<file path="config.mk">
export PLATFORM = ihp-sg13g2
export DESIGN_NAME = slave_burst_ctrl
export DESIGN_NICKNAME = d
export VERILOG_FILES = /design/src/rtl/bus_slave_pkg.sv /design/src/rtl/rr_arb2.sv /design/src/rtl/slave_burst_ctrl.sv
export SDC_FILE = /design/constraint.sdc
export NUM_CORES = 1
export LEC_CHECK = 0
export BUFFER_PORTS_ARGS = -buffer_cell sg13g2_buf_1
export CORE_ASPECT_RATIO = 0.8
export CORE_MARGIN = 20
export CORE_UTILIZATION = 42
export CTS_CLUSTER_DIAMETER = 80
export DETAILED_ROUTE_END_ITERATION = 12
export PLACE_DENSITY = 0.77
export SLEW_MARGIN = 10
export SYNTH_ARGS = -nofsm -noshare
export SYNTH_HDL_FRONTEND = slang
export SYNTH_SLANG_ARGS = --single-unit
</file>
<file path="constraint.sdc">
create_clock -name CLK -period 3.2 [get_ports CLK]
set_input_delay 0.16 -clock CLK [delete_from_list [all_inputs] [get_ports CLK]]
set_output_delay 0.16 -clock CLK [all_outputs]
set_load 0.01 [all_outputs]
</file>
<file path="src/rtl/bus_slave_pkg.sv">
// Shared types for the AXI-style slave burst sequencer: burst/response codes,
// controller states and the arbiter grant encoding.
package bus_slave_pkg;

  localparam int ADDR_W = 12;
  localparam int LEN_W  = 8;
  localparam int SIZE_W = 3;

  typedef enum logic [1:0] {
    BURST_FIXED = 2'b00,
    BURST_INCR  = 2'b01,
    BURST_WRAP  = 2'b10
  } burst_t;

  typedef enum logic [1:0] {
    RESP_OKAY   = 2'b00,
    RESP_SLVERR = 2'b10
  } resp_t;

  typedef enum logic [2:0] {
    IDLE,
    RD_ISSUE,
    RD_DATA,
    WR_DATA,
    WR_RESP
  } state_t;

  typedef enum logic {
    GRANT_READ  = 1'b0,
    GRANT_WRITE = 1'b1
  } grant_t;

  // A beat wider than the peripheral, or the reserved burst code, turns the
  // whole burst into an error burst.
  function automatic logic desc_err(input logic [SIZE_W-1:0] size,
                                    input logic [1:0]        burst,
                                    input int                p_size);
    return (int'(size) > p_size) || (burst == 2'b11);
  endfunction

endpackage

</file>
<file path="src/rtl/rr_arb2.sv">
// Two-way round-robin arbiter between the read and write address channels.
// The channel not served last wins a tie.
module rr_arb2
  import bus_slave_pkg::*;
(
  input  logic CLK,
  input  logic RESETn,
  input  logic en,
  input  logic req_rd,
  input  logic req_wr,
  input  logic accept,
  output logic grant_rd,
  output logic grant_wr
);

  grant_t last_grant_reg;

  always_comb begin
    grant_rd = en && req_rd && (!req_wr || (last_grant_reg == GRANT_WRITE));
    grant_wr = en && req_wr && !grant_rd;
  end

  always_ff @(posedge CLK or negedge RESETn) begin
    if (!RESETn) begin
      last_grant_reg <= GRANT_WRITE;
    end else if (accept) begin
      last_grant_reg <= grant_rd ? GRANT_READ : GRANT_WRITE;
    end
  end

endmodule

</file>
<file path="src/rtl/slave_burst_ctrl.sv">
// Sequences one AXI-style read or write burst at a time through an external
// address generator, driving memory strobes and the R/B response handshakes.
module slave_burst_ctrl
  import bus_slave_pkg::*;
#(
  parameter int P_SIZE = 4
) (
  input  logic              CLK,
  input  logic              RESETn,
  input  logic              ARVALID,
  output logic              ARREADY,
  input  logic [ADDR_W-1:0] ARADDR,
  input  logic [LEN_W-1:0]  ARLEN,
  input  logic [SIZE_W-1:0] ARSIZE,
  input  logic [1:0]        ARBURST,
  input  logic              AWVALID,
  output logic              AWREADY,
  input  logic [ADDR_W-1:0] AWADDR,
  input  logic [LEN_W-1:0]  AWLEN,
  input  logic [SIZE_W-1:0] AWSIZE,
  input  logic [1:0]        AWBURST,
  input  logic              WVALID,
  output logic              WREADY,
  input  logic              WLAST,
  output logic              RVALID,
  output logic              RLAST,
  input  logic              RREADY,
  output logic [1:0]        RRESP,
  output logic              BVALID,
  input  logic              BREADY,
  output logic [1:0]        BRESP,
  output logic [ADDR_W-1:0] AG_ADDR,
  output logic [LEN_W-1:0]  AG_LEN,
  output logic [SIZE_W-1:0] AG_SIZE,
  output logic [1:0]        AG_BURST,
  output logic              AG_START,
  output logic              AG_NEXT,
  input  logic [ADDR_W-1:0] AG_ADDR_IN,
  output logic [ADDR_W-1:0] MEM_ADDR,
  output logic              MEM_RE,
  output logic              MEM_WE
);

  state_t             state_reg, state_next;
  logic [LEN_W-1:0]   len_reg, len_next;
  logic [LEN_W-1:0]   beat_cnt_reg, beat_cnt_next;
  logic               err_reg, err_next;
  logic               wlast_err_reg, wlast_err_next;

  logic grant_rd, grant_wr;
  logic ar_hs, aw_hs;
  logic last_beat;

  rr_arb2 u_arb (
    .CLK      (CLK),
    .RESETn   (RESETn),
    .en       (state_reg == IDLE),
    .req_rd   (ARVALID),
    .req_wr   (AWVALID),
    .accept   (ar_hs || aw_hs),
    .grant_rd (grant_rd),
    .grant_wr (grant_wr)
  );

  // Grants already include the VALIDs, so READY equals the handshake.
  assign ARREADY = grant_rd;
  assign AWREADY = grant_wr;
  assign ar_hs   = grant_rd;
  assign aw_hs   = grant_wr;

  assign AG_ADDR  = grant_rd ? ARADDR  : AWADDR;
  assign AG_LEN   = grant_rd ? ARLEN   : AWLEN;
  assign AG_SIZE  = grant_rd ? ARSIZE  : AWSIZE;
  assign AG_BURST = grant_rd ? ARBURST : AWBURST;
  assign AG_START = ar_hs || aw_hs;

  assign MEM_ADDR  = AG_ADDR_IN;
  assign last_beat = (beat_cnt_reg == len_reg);

  always_comb begin
    state_next     = state_reg;
    len_next       = len_reg;
    beat_cnt_next  = beat_cnt_reg;
    err_next       = err_reg;
    wlast_err_next = wlast_err_reg;
    MEM_RE         = 1'b0;
    MEM_WE         = 1'b0;
    AG_NEXT        = 1'b0;
    RVALID         = 1'b0;
    RLAST          = 1'b0;
    RRESP          = RESP_OKAY;
    WREADY         = 1'b0;
    BVALID         = 1'b0;
    BRESP          = RESP_OKAY;

    case (state_reg)
      IDLE: begin
        if (ar_hs) begin
          len_next       = ARLEN;
          err_next       = desc_err(ARSIZE, ARBURST, P_SIZE);
          beat_cnt_next  = '0;
          wlast_err_next = 1'b0;
          state_next     = RD_ISSUE;
        end else if (aw_hs) begin
          len_next       = AWLEN;
          err_next       = desc_err(AWSIZE, AWBURST, P_SIZE);
          beat_cnt_next  = '0;
          wlast_err_next = 1'b0;
          state_next     = WR_DATA;
        end
      end

      RD_ISSUE: begin
        MEM_RE     = !err_reg;
        state_next = RD_DATA;
      end

      RD_DATA: begin
        RVALID = 1'b1;
        RLAST  = last_beat;
        RRESP  = err_reg ? RESP_SLVERR : RESP_OKAY;
        if (RREADY) begin
          if (last_beat) begin
            state_next = IDLE;
          end else begin
            AG_NEXT       = 1'b1;
            beat_cnt_next = beat_cnt_reg + 8'd1;
            state_next    = RD_ISSUE;
          end
        end
      end

      WR_DATA: begin
        WREADY = 1'b1;
        if (WVALID) begin
          MEM_WE = !err_reg;
          // WLAST is only audited; the beat count alone ends the burst.
          if (WLAST != last_beat) begin
            wlast_err_next = 1'b1;
          end
          if (last_beat) begin
            state_next = WR_RESP;
          end else begin
            AG_NEXT       = 1'b1;
            beat_cnt_next = beat_cnt_reg + 8'd1;
          end
        end
      end

      WR_RESP: begin
        BVALID = 1'b1;
        BRESP  = (err_reg || wlast_err_reg) ? RESP_SLVERR : RESP_OKAY;
        if (BREADY) begin
          state_next = IDLE;
        end
      end

      default: state_next = IDLE;
    endcase
  end

  always_ff @(posedge CLK or negedge RESETn) begin
    if (!RESETn) begin
      state_reg     <= IDLE;
      len_reg       <= '0;
      beat_cnt_reg  <= '0;
      err_reg       <= 1'b0;
      wlast_err_reg <= 1'b0;
    end else begin
      state_reg     <= state_next;
      len_reg       <= len_next;
      beat_cnt_reg  <= beat_cnt_next;
      err_reg       <= err_next;
      wlast_err_reg <= wlast_err_next;
    end
  end

endmodule

</file>
==> reports/summary.txt, run 1 <==
run status: complete, no violations
static leakage: 187.6 nW
routed len/inst: 26.46 um
pin count of the biggest net entering global routing: 9
# nets final: 332
Hold WC Path Type: in -> reg
Worst R2R Path Depth: 7
IR Drop Worst-Case VDD: 2.261 mV
setup repair bufs after CTS: 0
detailed placer's ending HPWL: 5982 um
global-route total usage across every layer: 6.671%
Critical Path AT: 1.76 ns
mean number of vias per cell: 5.408
type of the worst setup path: reg -> out
1st-pass router iterations: 4
vias in the first global route: 1647
portion of the clock cycle consumed by the worst path in the final layout: 59.93%
fraction of power consumed by the clock network: 11.8%
Pwr per Cell Area: 291.1 mW/mm2
mean instance size in the synthesized netlist: 16.82 um2
# resized after CTS: 0
switching part of the total: 27.38%
Syn-to-layout area delta: 22.78%
max_slew headroom: 87.12%
slew at the pin closest to its max-slew limit: 0.3230 ns
TritonCTS clock tree: built
count of buffering cells on the critical path with inverters included: 4
share of power burned in combinational logic: 30.7%
I/O pin count: 121
Root Driver: sg13g2_buf_4
Compound-Gate Fraction of Synth Area: 6.788%
crit path launch type: flip-flop
number of clock sinks: 22
area occupied by registers: 0.001078 mm2
maximum cell stage delay along the critical path: 0.33 ns
number of nets still failing antenna checks after routing: 0
CTS Buf Count: 5
Bufs on Longest Clock Path: 2
crit path cell chain: nor3_2 -> nand3b_1 -> buf_1 -> buf_1 -> buf_1 -> mux2_1 -> buf_1
multi-input logic area: 0.001526 mm2
post-route core utilization: 56.28%
Hold Vio Cnt, Final: 0
RSZ-0062 raised after global routing: no
first-pass GRT wire length: 11020 um
cell type group with the largest total delay on the critical path: buffers and inverters
Core Rows: 18
placer congestion estimate: 0.6282
number of antenna violations at the first check in global routing: 0
Worst Path Max Fanout: 7
effective utilization at floorplan: 45.84%
mux contribution to synthesized area: 24.81%
number of max-fanout violations in the final report: 0
P_int: 0.7419 mW
CP Depth: 7
hold path cells: 3
total grt overflow: 0
net switching power of the design: 0.2798 mW
DRC violation count after routing: 0
count of synthesis-stage warnings from yosys: 1
Max Clock Freq: 521.4 MHz
Min Clock Period, post-route: 1.918 ns
number of fill cells: 355
clock-pin transition on the worst setup and hold timing paths: 0.05 ns
data required time at the worst endpoint: 3.04 ns
Clk Latency, worst-skew pair: 0.19 ns
Chip Width: 132.3 um
detailed-route wire length: 6932 um
buffers added on ports: 94
die height: 113.8 um
number of unique standard cell types used by synthesis: 34
diode insertion count for antenna repair: 0
Crit-path slowest cell: sg13g2_nand3b_1
total via count after detailed routing: 1417
share of cells above drive strength 1: 5.725%
total of endpoints with negative setup slack in the final report: 0
Post-Route Setup TNS: 0 ns
depth of the CTS H-tree: 2
core box area: 0.006238 mm2
post-synthesis instance area: 0.002859 mm2
Hold Slack: 0.1732 ns
relative contribution of sequential cells to total power: 57.5%
fraction of synthesized cell area in xor and xnor cells: 4.569%
Main synth FF type: sg13g2_dfrbpq_1
total die area: 0.01505 mm2
crit end category: primary output
simple-gate portion of the synthesized area: 17.20%
Synth Instances: 170
worst clock skew: 0.004664 ns
register area share after synthesis: 37.69%
n_taps: 0
number of DRC markers after the initial detailed-route iteration: 34
power consumption: 1.022 mW
largest family of logic cells by synthesized area: multiplexers
count of pins over their slew limit: 0
Hold-fix buffers, CTS: 0
maximum capacitance violations: 0
number of synthesized register bits: 22
CP most frequent cell: sg13g2_buf_1
==> Yosys cell counts (2+ instances only) <==
cell             count  area [um2]
sg13g2_xor2_1        9       130.6
sg13g2_nand3b_1      2       25.40
sg13g2_a21oi_1       6       54.43
sg13g2_and3_1        3       38.10
sg13g2_nand2_1      10       72.58
sg13g2_or2_1         3       27.22
sg13g2_nor4_1        2       21.77
sg13g2_nand3_1       3       27.22
sg13g2_inv_1        10       54.43
sg13g2_o21ai_1       8       72.58
sg13g2_dfrbpq_1     22        1078
sg13g2_and2_1        7       63.50
sg13g2_buf_8         2       47.17
sg13g2_nor4_2        2       43.55
sg13g2_buf_4         2       29.03
sg13g2_nor2b_1       2       18.14
sg13g2_a221oi_1      2       29.03
sg13g2_buf_1        14       101.6
sg13g2_mux2_1       38       689.5
sg13g2_nor2_1        9       65.32
==> worst reg2reg max path, delay by kind of cell, from the launching register on <==
| family | cells | stage delay [ns] |
|---|---|---|
| buffers and inverters | 3 | 0.53 |
| DFF | 1 | 0.24 |
| muxes | 2 | 0.28 |
| and+or+nand+nor | 2 | 0.50 |
==> cells in the final DEF, fill, tap and decap left out <==
cell type	synthesis	final
sg13g2_o21ai_1	8	8
sg13g2_mux2_2	1	1
sg13g2_nand2_1	10	10
sg13g2_or2_1	3	3
sg13g2_and3_1	3	3
sg13g2_a221oi_1	2	2
sg13g2_nand2b_1	1	1
sg13g2_dfrbpq_1	22	22
sg13g2_nor3_2	1	1
sg13g2_nand3_1	3	3
sg13g2_a21oi_2	1	1
sg13g2_inv_1	10	12
sg13g2_xor2_1	9	9
sg13g2_and4_2	1	1
sg13g2_buf_1	14	103
sg13g2_nor2_1	9	9
sg13g2_a21o_1	1	1
sg13g2_inv_2	1	1
sg13g2_a22oi_1	1	1
sg13g2_nor2_2	1	1
sg13g2_nor4_2	2	2
sg13g2_a21oi_1	6	6
sg13g2_tielo	1	2
sg13g2_mux2_1	38	38
sg13g2_nand2b_2	1	1
sg13g2_nand3b_1	2	2
sg13g2_nand2_2	1	1
sg13g2_and2_1	7	7
sg13g2_buf_4	2	5
sg13g2_nor4_1	2	2
sg13g2_nor2b_1	2	2
sg13g2_nand4_1	1	1
==> routing by layer <==
layer   global-route usage (%)  share of wire, %  wire (um)  vias to the layer above
Metal5                       0                 0          0                        -
Metal4                  0.1300              0.61         42                        0
Metal3                   11.74                51       3503                       12
Metal2                   15.30                49       3386                      635
Metal1                       -                 -          -                      770
==> cell type report <==
cell class	instances	share of cell area (%)
clock buffers	5	2.067
clock inverters	2	0.3101
inverters	11	1.757
multi-input cells	117	43.46
flip-flops and latches	22	30.70
tie cells	2	0.4134
repair buffers	103	21.29
==> path summary, 6_finish.rpt <==
kind                                      startpoint                     endpoint  slack (ns)
setup / recovery            state_reg[1]$_DFFE_PN0P_                    AG_LEN[6]        1.28
hold / removal                                RREADY     state_reg[0]$_DFFE_PN0P_        0.17
hold reg to reg            wlast_err_reg$_DFFE_PN0P_    wlast_err_reg$_DFFE_PN0P_        0.30
min in group asynchronous                     RESETn     state_reg[1]$_DFFE_PN0P_        0.30
max in group asynchronous                     RESETn  beat_cnt_reg[1]$_DFFE_PN0P_        2.59
setup reg to reg            state_reg[1]$_DFFE_PN0P_       len_reg[4]$_DFFE_PN0P_        1.52
==> through the flow <==
step	area, um2	setup slack [ns]	instances
2_1_floorplan	2867	2.131	171
3_3_place_gp	3427	1.564	255
3_5_place_dp	3427	1.492	255
4_1_cts	3511	1.274	262
5_1_grt	3511	1.126	262
6_report	3511	1.282	262
==> power by group through the flow <==
stage                     combinational (mW)  sequential, mW  clock [mW]
after global routing                   0.347           0.599       0.134
final                                  0.314           0.587       0.120
after global placement                 0.307           0.590           0
after detailed placement               0.315           0.592           0
after floorplan                        0.247           0.570           0
after CTS                              0.317           0.589       0.124
==> logic make-up after synthesis <==
kind of cell    Yosys count
compound gates           19
other cells               1
flops                    22
simple gates             50
mux                      39
buf+inv                  30
xor+xnor                  9
Note: power is estimated with default switching activity, not from simulation.
==> inputs of run 2 (changes only) <==
==> constraint.sdc (replaced) <==
create_clock -name CLK -period 1.9 [get_ports CLK]
set_input_delay 0.095 -clock CLK [delete_from_list [all_inputs] [get_ports CLK]]
set_output_delay 0.095 -clock CLK [all_outputs]
set_load 0.01 [all_outputs]
==> run 2 against run 1 <==
  * Sequential power grew 69%
  * Clock skew shrank 0.0015 ns
  * Combinational power grew 67%
  * Non-clock buffer count grew 1
  * Flip-flop and latch count is the same
  * Critical path depth shrank 2
  * Global-route usage shrank 0.14 points
  * Power grew 68%
  * Routed wire length is essentially flat
  * Register-to-register slack lost 0.94 ns
  * Final cell count grew 0.38%
  * First-iteration DRC count grew 47%
==> reports/summary.txt, run 2 (synthesis gave the netlist of run 1 again) <==
slew at the pin closest to its max-slew limit: 0.2813 ns (was 0.3230 ns)
Worst R2R Path Depth: 6 (was 7)
Hold Vio Cnt, Final: 0 (unchanged)
Chip Width: 132.3 um (unchanged)
Syn-to-layout area delta: 23.03% (was 22.78%)
worst clock skew: 0.003121 ns (was 0.004664 ns)
Worst Path Max Fanout: 8 (was 7)
Hold Slack: 0.1058 ns (was 0.1732 ns)
commonest non-fill, non-tap cells in the layout: sg13g2_buf_1, sg13g2_mux2_1, sg13g2_dfrbpq_1, sg13g2_inv_1, sg13g2_nand2_1 (unchanged)
number of antenna violations at the first check in global routing: 0 (unchanged)
Min-Delay Startpoint: RREADY (unchanged)
IR Drop Worst-Case VDD: 2.109 mV (was 2.261 mV)
Min Clock Period, post-route: 1.492 ns
effective utilization at floorplan: 45.84% (unchanged)
routed len/inst: 26.35 um (was 26.46 um)
TritonCTS clock tree: built (unchanged)
detailed placer's ending HPWL: 5999 um (was 5982 um)
core box area: 0.006238 mm2 (unchanged)
detailed-route wire length: 6929 um (was 6932 um)
depth of the CTS H-tree: 2 (unchanged)
mean number of vias per cell: 5.323 (was 5.408)
global-route total usage across every layer: 6.527% (was 6.671%)
Hold-fix buffers, CTS: 0 (unchanged)
static leakage: 188.5 nW (was 187.6 nW)
share of cells above drive strength 1: 5.703% (was 5.725%)
# nets final: 333 (was 332)
number of DRC markers after the initial detailed-route iteration: 50 (was 34)
# resized after CTS: 0 (unchanged)
Pwr per Cell Area: 488.0 mW/mm2 (was 291.1 mW/mm2)
DRC violation count after routing: 0 (unchanged)
post-route core utilization: 56.40% (was 56.28%)
number of clock sinks: 22 (unchanged)
Post-Route Setup TNS: 0 ns (unchanged)
diode insertion count for antenna repair: 0 (unchanged)
Register-to-Register Setup Slack: 0.58 ns (was 1.52 ns)
max_slew headroom: 88.78% (was 87.12%)
total grt overflow: 0 (unchanged)
number of nets still failing antenna checks after routing: 0 (unchanged)
Clk Latency, worst-skew pair: 0.19 ns (about the same)
total die area: 0.01505 mm2 (unchanged)
total via count after detailed routing: 1400 (was 1417)
total of endpoints with negative setup slack in the final report: 0 (unchanged)
final standard cell count with taps included and fillers excluded: 263 (was 262)
n_taps: 0 (unchanged)
vias in the first global route: 1575 (was 1647)
die height: 113.8 um (unchanged)
data required time at the worst endpoint: 1.80 ns (was 3.04 ns)
type of the worst setup path: reg -> out (unchanged)
Placed Instances: 256 (was 255)
number of max-fanout violations in the final report: 0 (unchanged)
1st-pass router iterations: 4 (unchanged)
RSZ-0062 raised after global routing: no (unchanged)
Bufs on Longest Clock Path: 2 (unchanged)
CTS Buf Count: 5 (unchanged)
Reg-to-Reg Start: state_reg[1]$_DFFE_PN0P_ (unchanged)
maximum capacitance violations: 0 (unchanged)
first-pass GRT wire length: 10680 um (was 11020 um)
power consumption: 1.717 mW (was 1.022 mW)
Root Driver: sg13g2_buf_4 (unchanged)
hold path cells: 3 (unchanged)
run status: complete, no violations (unchanged)
pin count of the biggest net entering global routing: 9 (unchanged)
most common library cell in the layout ignoring fill and taps: sg13g2_buf_1 (unchanged)
buffers added on ports: 94 (unchanged)
r2r endpoint: beat_cnt_reg[6]$_DFFE_PN0P_ (was len_reg[4]$_DFFE_PN0P_)
clock-pin transition on the worst setup and hold timing paths: 0.04 ns (was 0.05 ns)
I/O pin count: 121 (unchanged)
Hold WC Path Type: in -> reg (unchanged)
Critical Path AT: 1.40 ns (was 1.76 ns)
crit end category: primary output (unchanged)
Max Clock Freq: 670.5 MHz
crit path launch type: flip-flop (unchanged)
setup repair bufs after CTS: 0 (unchanged)
portion of the clock cycle consumed by the worst path in the final layout: 78.50%
placer congestion estimate: 0.6257 (was 0.6282)
count of pins over their slew limit: 0 (unchanged)
Core Rows: 18 (unchanged)
Hold Path Sink: state_reg[0]$_DFFE_PN0P_ (unchanged)
==> run 2: cell count changes in the layout (fill, tap and decap cells not counted), sizes merged <==
cell and change:
buf +1
==> run 2: report_power, final <==
group | total [mW] | internal, mW | switching (mW)
clock | 0.203 | 0.100 | 0.102
combinational | 0.524 | 0.277 | 0.247
sequential | 0.990 | 0.873 | 0.117
==> run 2: routing by layer <==
| metal | GRT usage (%) | wire [um] | vias to the layer above |
|---|---|---|---|
| Metal1 | - | - | 770 |
| Metal4 | 0.2274 | 99 | 2 |
| Metal2 | 14.94 | 3360 | 600 |
| Metal3 | 11.43 | 3441 | 28 |
| Metal5 | 0 | 28 | - |
==> run 2: cell type report <==
class	instances	area, um2
clock inverters	2	10.89
fillers	352	2720
repair buffers	104	754.8
tie cells	2	14.52
inverters	11	61.69
flip-flops and latches	22	1078
clock buffers	5	72.58
multi-input cells	117	1526
==> run 2: critical path, cell delays in order, from the launching register on <==
cell,delay (ns)
sg13g2_dfrbpq_1,0.23
sg13g2_nor3_2,0.17
sg13g2_nand3b_1,0.30
sg13g2_buf_1,0.24
sg13g2_mux2_1,0.17
sg13g2_buf_1,0.10
==> run 2: metrics by stage <==
| stage | cell area (um2) | setup slack (ns) |
|---|---|---|
| final | 3518 | 0.4085 |
| after global routing | 3518 | 0.2420 |
| after CTS | 3518 | 0.3999 |
| after detailed placement | 3435 | 0.6037 |
| after global placement | 3435 | 0.6172 |
| after floorplan | 2867 | 0.8710 |
==> run 2: worst max-delay path by stage <==
stage                                      from                     endpoint  slack (ns)  cells after the start
finish                 state_reg[1]$_DFFE_PN0P_                   AG_ADDR[7]        0.41                      5
global route           state_reg[1]$_DFFE_PN0P_                   AG_ADDR[8]        0.24                      5
CTS                    state_reg[1]$_DFFE_PN0P_                  AG_ADDR[10]        0.40                      5
detailed placement     state_reg[2]$_DFFE_PN0P_       len_reg[3]$_DFFE_PN0P_        0.60                      5
global placement       state_reg[1]$_DFFE_PN0P_  beat_cnt_reg[6]$_DFFE_PN0P_        0.62                      6
floorplan           beat_cnt_reg[2]$_DFFE_PN0P_  beat_cnt_reg[2]$_DFFE_PN0P_        0.87                      6
==> inputs of run 3 (changes only) <==
--- a/config.mk
+++ b/config.mk
@@ -5,6 +5,7 @@
 export SDC_FILE = /design/constraint.sdc
 export NUM_CORES = 1
 export LEC_CHECK = 0
+export ABC_AREA = 1
 export BUFFER_PORTS_ARGS = -buffer_cell sg13g2_buf_1
 export CORE_ASPECT_RATIO = 0.8
 export CORE_MARGIN = 20
==> constraint.sdc (replaced) <==
create_clock -name CLK -period 1.5 [get_ports CLK]
set_input_delay 0.075 -clock CLK [delete_from_list [all_inputs] [get_ports CLK]]
set_output_delay 0.075 -clock CLK [all_outputs]
set_load 0.01 [all_outputs]
==> run 3 against run 2 <==
  * First-iteration DRC count up 64%
  * Critical path depth up 3
  * Design area up 4.0%
  * Power up 3.3%
  * Sequential power down 2%
  * Largest power group unchanged
  * Register-to-register slack worse by 0.38 ns
  * Clock-buffer cell count unchanged
  * Final cell count up 21%
  * Sequential share of layout area down 1.1 points
  * Non-clock buffer count up 4
  * Synthesized cell count up 30%
==> reports/summary.txt, run 3 <==
pin count of the biggest net entering global routing: 9 (unchanged)
CP most frequent cell: sg13g2_nor2_2 (was sg13g2_buf_1)
register area share after synthesis: 36.62% (was 37.69%)
number of nets still failing antenna checks after routing: 0 (unchanged)
share of cells above drive strength 1: 6.918% (was 5.703%)
cell type group with the largest total delay on the critical path: simple AND/OR/NAND/NOR gates (unchanged)
final standard cell count with taps included and fillers excluded: 318 (was 263)
crit path cell chain: inv_1 -> nor2_2 -> a22oi_1 -> nand2_2 -> nand2b_2 -> nor2_2 -> buf_4 -> buf_1 (was nor3_2 -> nand3b_1 -> buf_1 -> mux2_1 -> buf_1)
area share of the largest cell type after synthesis: 36.62% (was 37.69%)
static leakage: 202.0 nW (was 188.5 nW)
CTS Buf Count: 5 (unchanged)
Main synth FF type: sg13g2_dfrbpq_1 (unchanged)
Metal4 layer wire length in the routed design: 112 um (was 99 um)
count of pins over their slew limit: 0 (unchanged)
number of synthesized register bits: 22 (unchanged)
Syn-to-layout area delta: 24.35% (was 23.03%)
cell type with the highest aggregate area in the netlist: sg13g2_dfrbpq_1 (unchanged)
number of max-fanout violations in the final report: 0 (unchanged)
most common library cell in the layout ignoring fill and taps: sg13g2_buf_1 (unchanged)
worst clock skew: 0.003587 ns (was 0.003121 ns)
area occupied by registers: 0.001080 mm2 (was 0.001078 mm2)
Core Rows: 19 (was 18)
Post-Route Setup TNS: 0 ns (unchanged)
Reg-to-Reg Start: state_reg[0]$_DFFE_PN0P_ (was state_reg[1]$_DFFE_PN0P_)
sum of Metal3 wire segment lengths after detailed routing: 3904 um (was 3441 um)
Clk Latency, worst-skew pair: 0.19 ns (about the same)
Register-to-Register Setup Slack: 0.20 ns (was 0.58 ns)
diode insertion count for antenna repair: 0 (unchanged)
number of clock sinks: 22 (unchanged)
Crit-path slowest cell: sg13g2_dfrbpq_1 (was sg13g2_nand3b_1)
core box area: 0.006688 mm2 (was 0.006238 mm2)
effective utilization at floorplan: 44.00% (was 45.84%)
placer congestion estimate: 0.6375 (was 0.6257)
number of unique standard cell types used by synthesis: 25 (was 34)
total die area: 0.01535 mm2 (was 0.01505 mm2)
Worst R2R Path Depth: 9 (was 6)
mean number of vias per cell: 5.019 (was 5.323)
RSZ-0062 raised after global routing: yes (was no)
top cells by area, synth: sg13g2_dfrbpq_1, sg13g2_mux2_1, sg13g2_nand2_1 (was sg13g2_dfrbpq_1, sg13g2_mux2_1, sg13g2_xor2_1)
data required time at the worst endpoint: 1.42 ns (was 1.80 ns)
count of buffering cells on the critical path with inverters included: 3 (was 2)
n_taps: 0 (unchanged)
number of antenna violations at the first check in global routing: 0 (unchanged)
most instantiated cells after synthesis: sg13g2_nand2_1, sg13g2_inv_1, sg13g2_o21ai_1 (was sg13g2_mux2_1, sg13g2_dfrbpq_1, sg13g2_buf_1)
CP Depth: 8 (was 5)
first-pass GRT wire length: 10930 um (was 10680 um)
crit path launch type: flip-flop (unchanged)
routed len/inst: 22.69 um (was 26.35 um)
global-route total usage across every layer: 6.722% (was 6.527%)
detailed placer's ending HPWL: 6477 um (was 5999 um)
Min-Delay Startpoint: BREADY (was RREADY)
total via count after detailed routing: 1596 (was 1400)
DRC violation count after routing: 0 (unchanged)
Min Clock Period, post-route: 1.393 ns
Chip Width: 133.6 um (was 132.3 um)
buffers added on ports: 94 (unchanged)
Synth Instances: 221 (was 170)
length of routed wiring on Metal2: 3198 um (was 3360 um)
Root Driver: sg13g2_buf_4 (unchanged)
commonest non-fill, non-tap cells in the layout: sg13g2_buf_1, sg13g2_nand2_1, sg13g2_inv_1, sg13g2_o21ai_1 (was sg13g2_buf_1, sg13g2_mux2_1, sg13g2_dfrbpq_1, sg13g2_inv_1, sg13g2_nand2_1)
Hold WC Path Type: in -> reg (unchanged)
Pwr per Cell Area: 484.6 mW/mm2 (was 488.0 mW/mm2)
number of fill cells: 410 (was 352)
Worst Path Max Fanout: 8 (unchanged)
1st-pass router iterations: 4 (unchanged)
run status: complete, no violations (unchanged)
Critical Path AT: 1.32 ns (was 1.40 ns)
multi-input logic area: 0.001508 mm2 (was 0.001526 mm2)
max_slew headroom: 90.43% (was 88.78%)
Bufs on Longest Clock Path: 2 (unchanged)
portion of the clock cycle consumed by the worst path in the final layout: 92.90%
crit end category: primary output (unchanged)
most common cell in the netlist: sg13g2_nand2_1 (was sg13g2_mux2_1)
slew at the pin closest to its max-slew limit: 0.2399 ns (was 0.2813 ns)
maximum capacitance violations: 0 (unchanged)
power consumption: 1.773 mW (was 1.717 mW)
die height: 114.9 um (was 113.8 um)
worst setup path start: state_reg[0]$_DFFE_PN0P_ (was state_reg[1]$_DFFE_PN0P_)
Hold Vio Cnt, Final: 0 (unchanged)
count of synthesis-stage warnings from yosys: 1 (unchanged)
total grt overflow: 0 (unchanged)
number of DRC markers after the initial detailed-route iteration: 82 (was 50)
TritonCTS clock tree: built (unchanged)
type of the worst setup path: reg -> out (unchanged)
IR Drop Worst-Case VDD: 4.741 mV (was 2.109 mV)
Max Clock Freq: 717.6 MHz
depth of the CTS H-tree: 2 (unchanged)
detailed-route wire length: 7215 um (was 6929 um)
I/O pin count: 121 (unchanged)
maximum cell stage delay along the critical path: 0.22 ns (was 0.30 ns)
mean instance size in the synthesized netlist: 13.32 um2 (was 16.82 um2)
total of endpoints with negative setup slack in the final report: 0 (unchanged)
post-synthesis instance area: 0.002943 mm2 (was 0.002859 mm2)
clock-pin transition on the worst setup and hold timing paths: 0.04 ns (about the same)
# nets final: 388 (was 333)
vias in the first global route: 1737 (was 1575)
Placed Instances: 309 (was 256)
Hold Slack: 0.07862 ns (was 0.1058 ns)
hold path cells: 3 (unchanged)
[run 3: logic make-up (layout without fill, tap and decap cells)]
kind of cell,count (synthesis),count (layout),synth area share (%)
multiplexers,21,21,12.95
XOR/XNOR,9,9,4.439
buffers and inverters,51,147,11.90
flip-flops,22,22,36.62
AND/OR/NAND/NOR,80,80,22.01
AO/OA/AOI/OAI,37,37,11.83
other,1,2,0.2466
[run 3: cell type report]
type                            count  share of cell area (%)
Sequential cell                    22                   29.50
Inverter                           32                   4.908
Multi-Input combinational cell    147                   41.20
Tie cell                            2                  0.3966
Clock inverter                      2                  0.2975
Clock buffer                        5                   1.983
Timing Repair Buffer              108                   21.72
[run 3: power by group]
| part | total [mW] | internal [mW] | switching (mW) |
|---|---|---|---|
| sequential | 0.975 | 0.913 | 0.0613 |
| clock | 0.251 | 0.127 | 0.124 |
| combinational | 0.548 | 0.229 | 0.319 |
[run 3: through the flow]
step,util [%],setup WS [ns],area [um2]
after floorplan,-,0.4277,2950
after global placement,53.12,0.2248,3553
after detailed placement,53.12,0.2275,3553
after CTS,54.37,0.05200,3636
after global routing,54.72,-0.005514,3660
final,54.72,0.1065,3660
[run 3: final timing paths]
check | endpoint
max in group asynchronous | len_reg[2]$_DFFE_PN0P_
worst max-delay path | AG_START
worst max register to register | len_reg[5]$_DFFE_PN0P_
min in group asynchronous | beat_cnt_reg[7]$_DFFE_PN0P_
worst min register to register | wlast_err_reg$_DFFE_PN0P_
worst min-delay path | state_reg[2]$_DFFE_PN0P_
[run 3: worst reg2reg max path, delay by kind of cell (launching register included)]
kind,cells,stage delay [ns]
DFF,1,0.22
AOI/OAI and AO/OA,2,0.15
buffers and inverters,2,0.29
and+or+nand+nor,5,0.52
[run 3: timing repair]
action                                  4_1_cts  5_1_grt
endpoints found under the setup margin        0        5
hold buffers                                  0        0
resized for setup                             0        3
setup buffers                                 0        2
[run 3: per-layer routing]
metal	vias to the layer above	part of all wire, %	global-route usage [%]
Metal5	-	0	0
Metal4	0	1.6	0.1296
Metal3	21	54	12.49
Metal2	677	44	14.52
Metal1	898	-	-
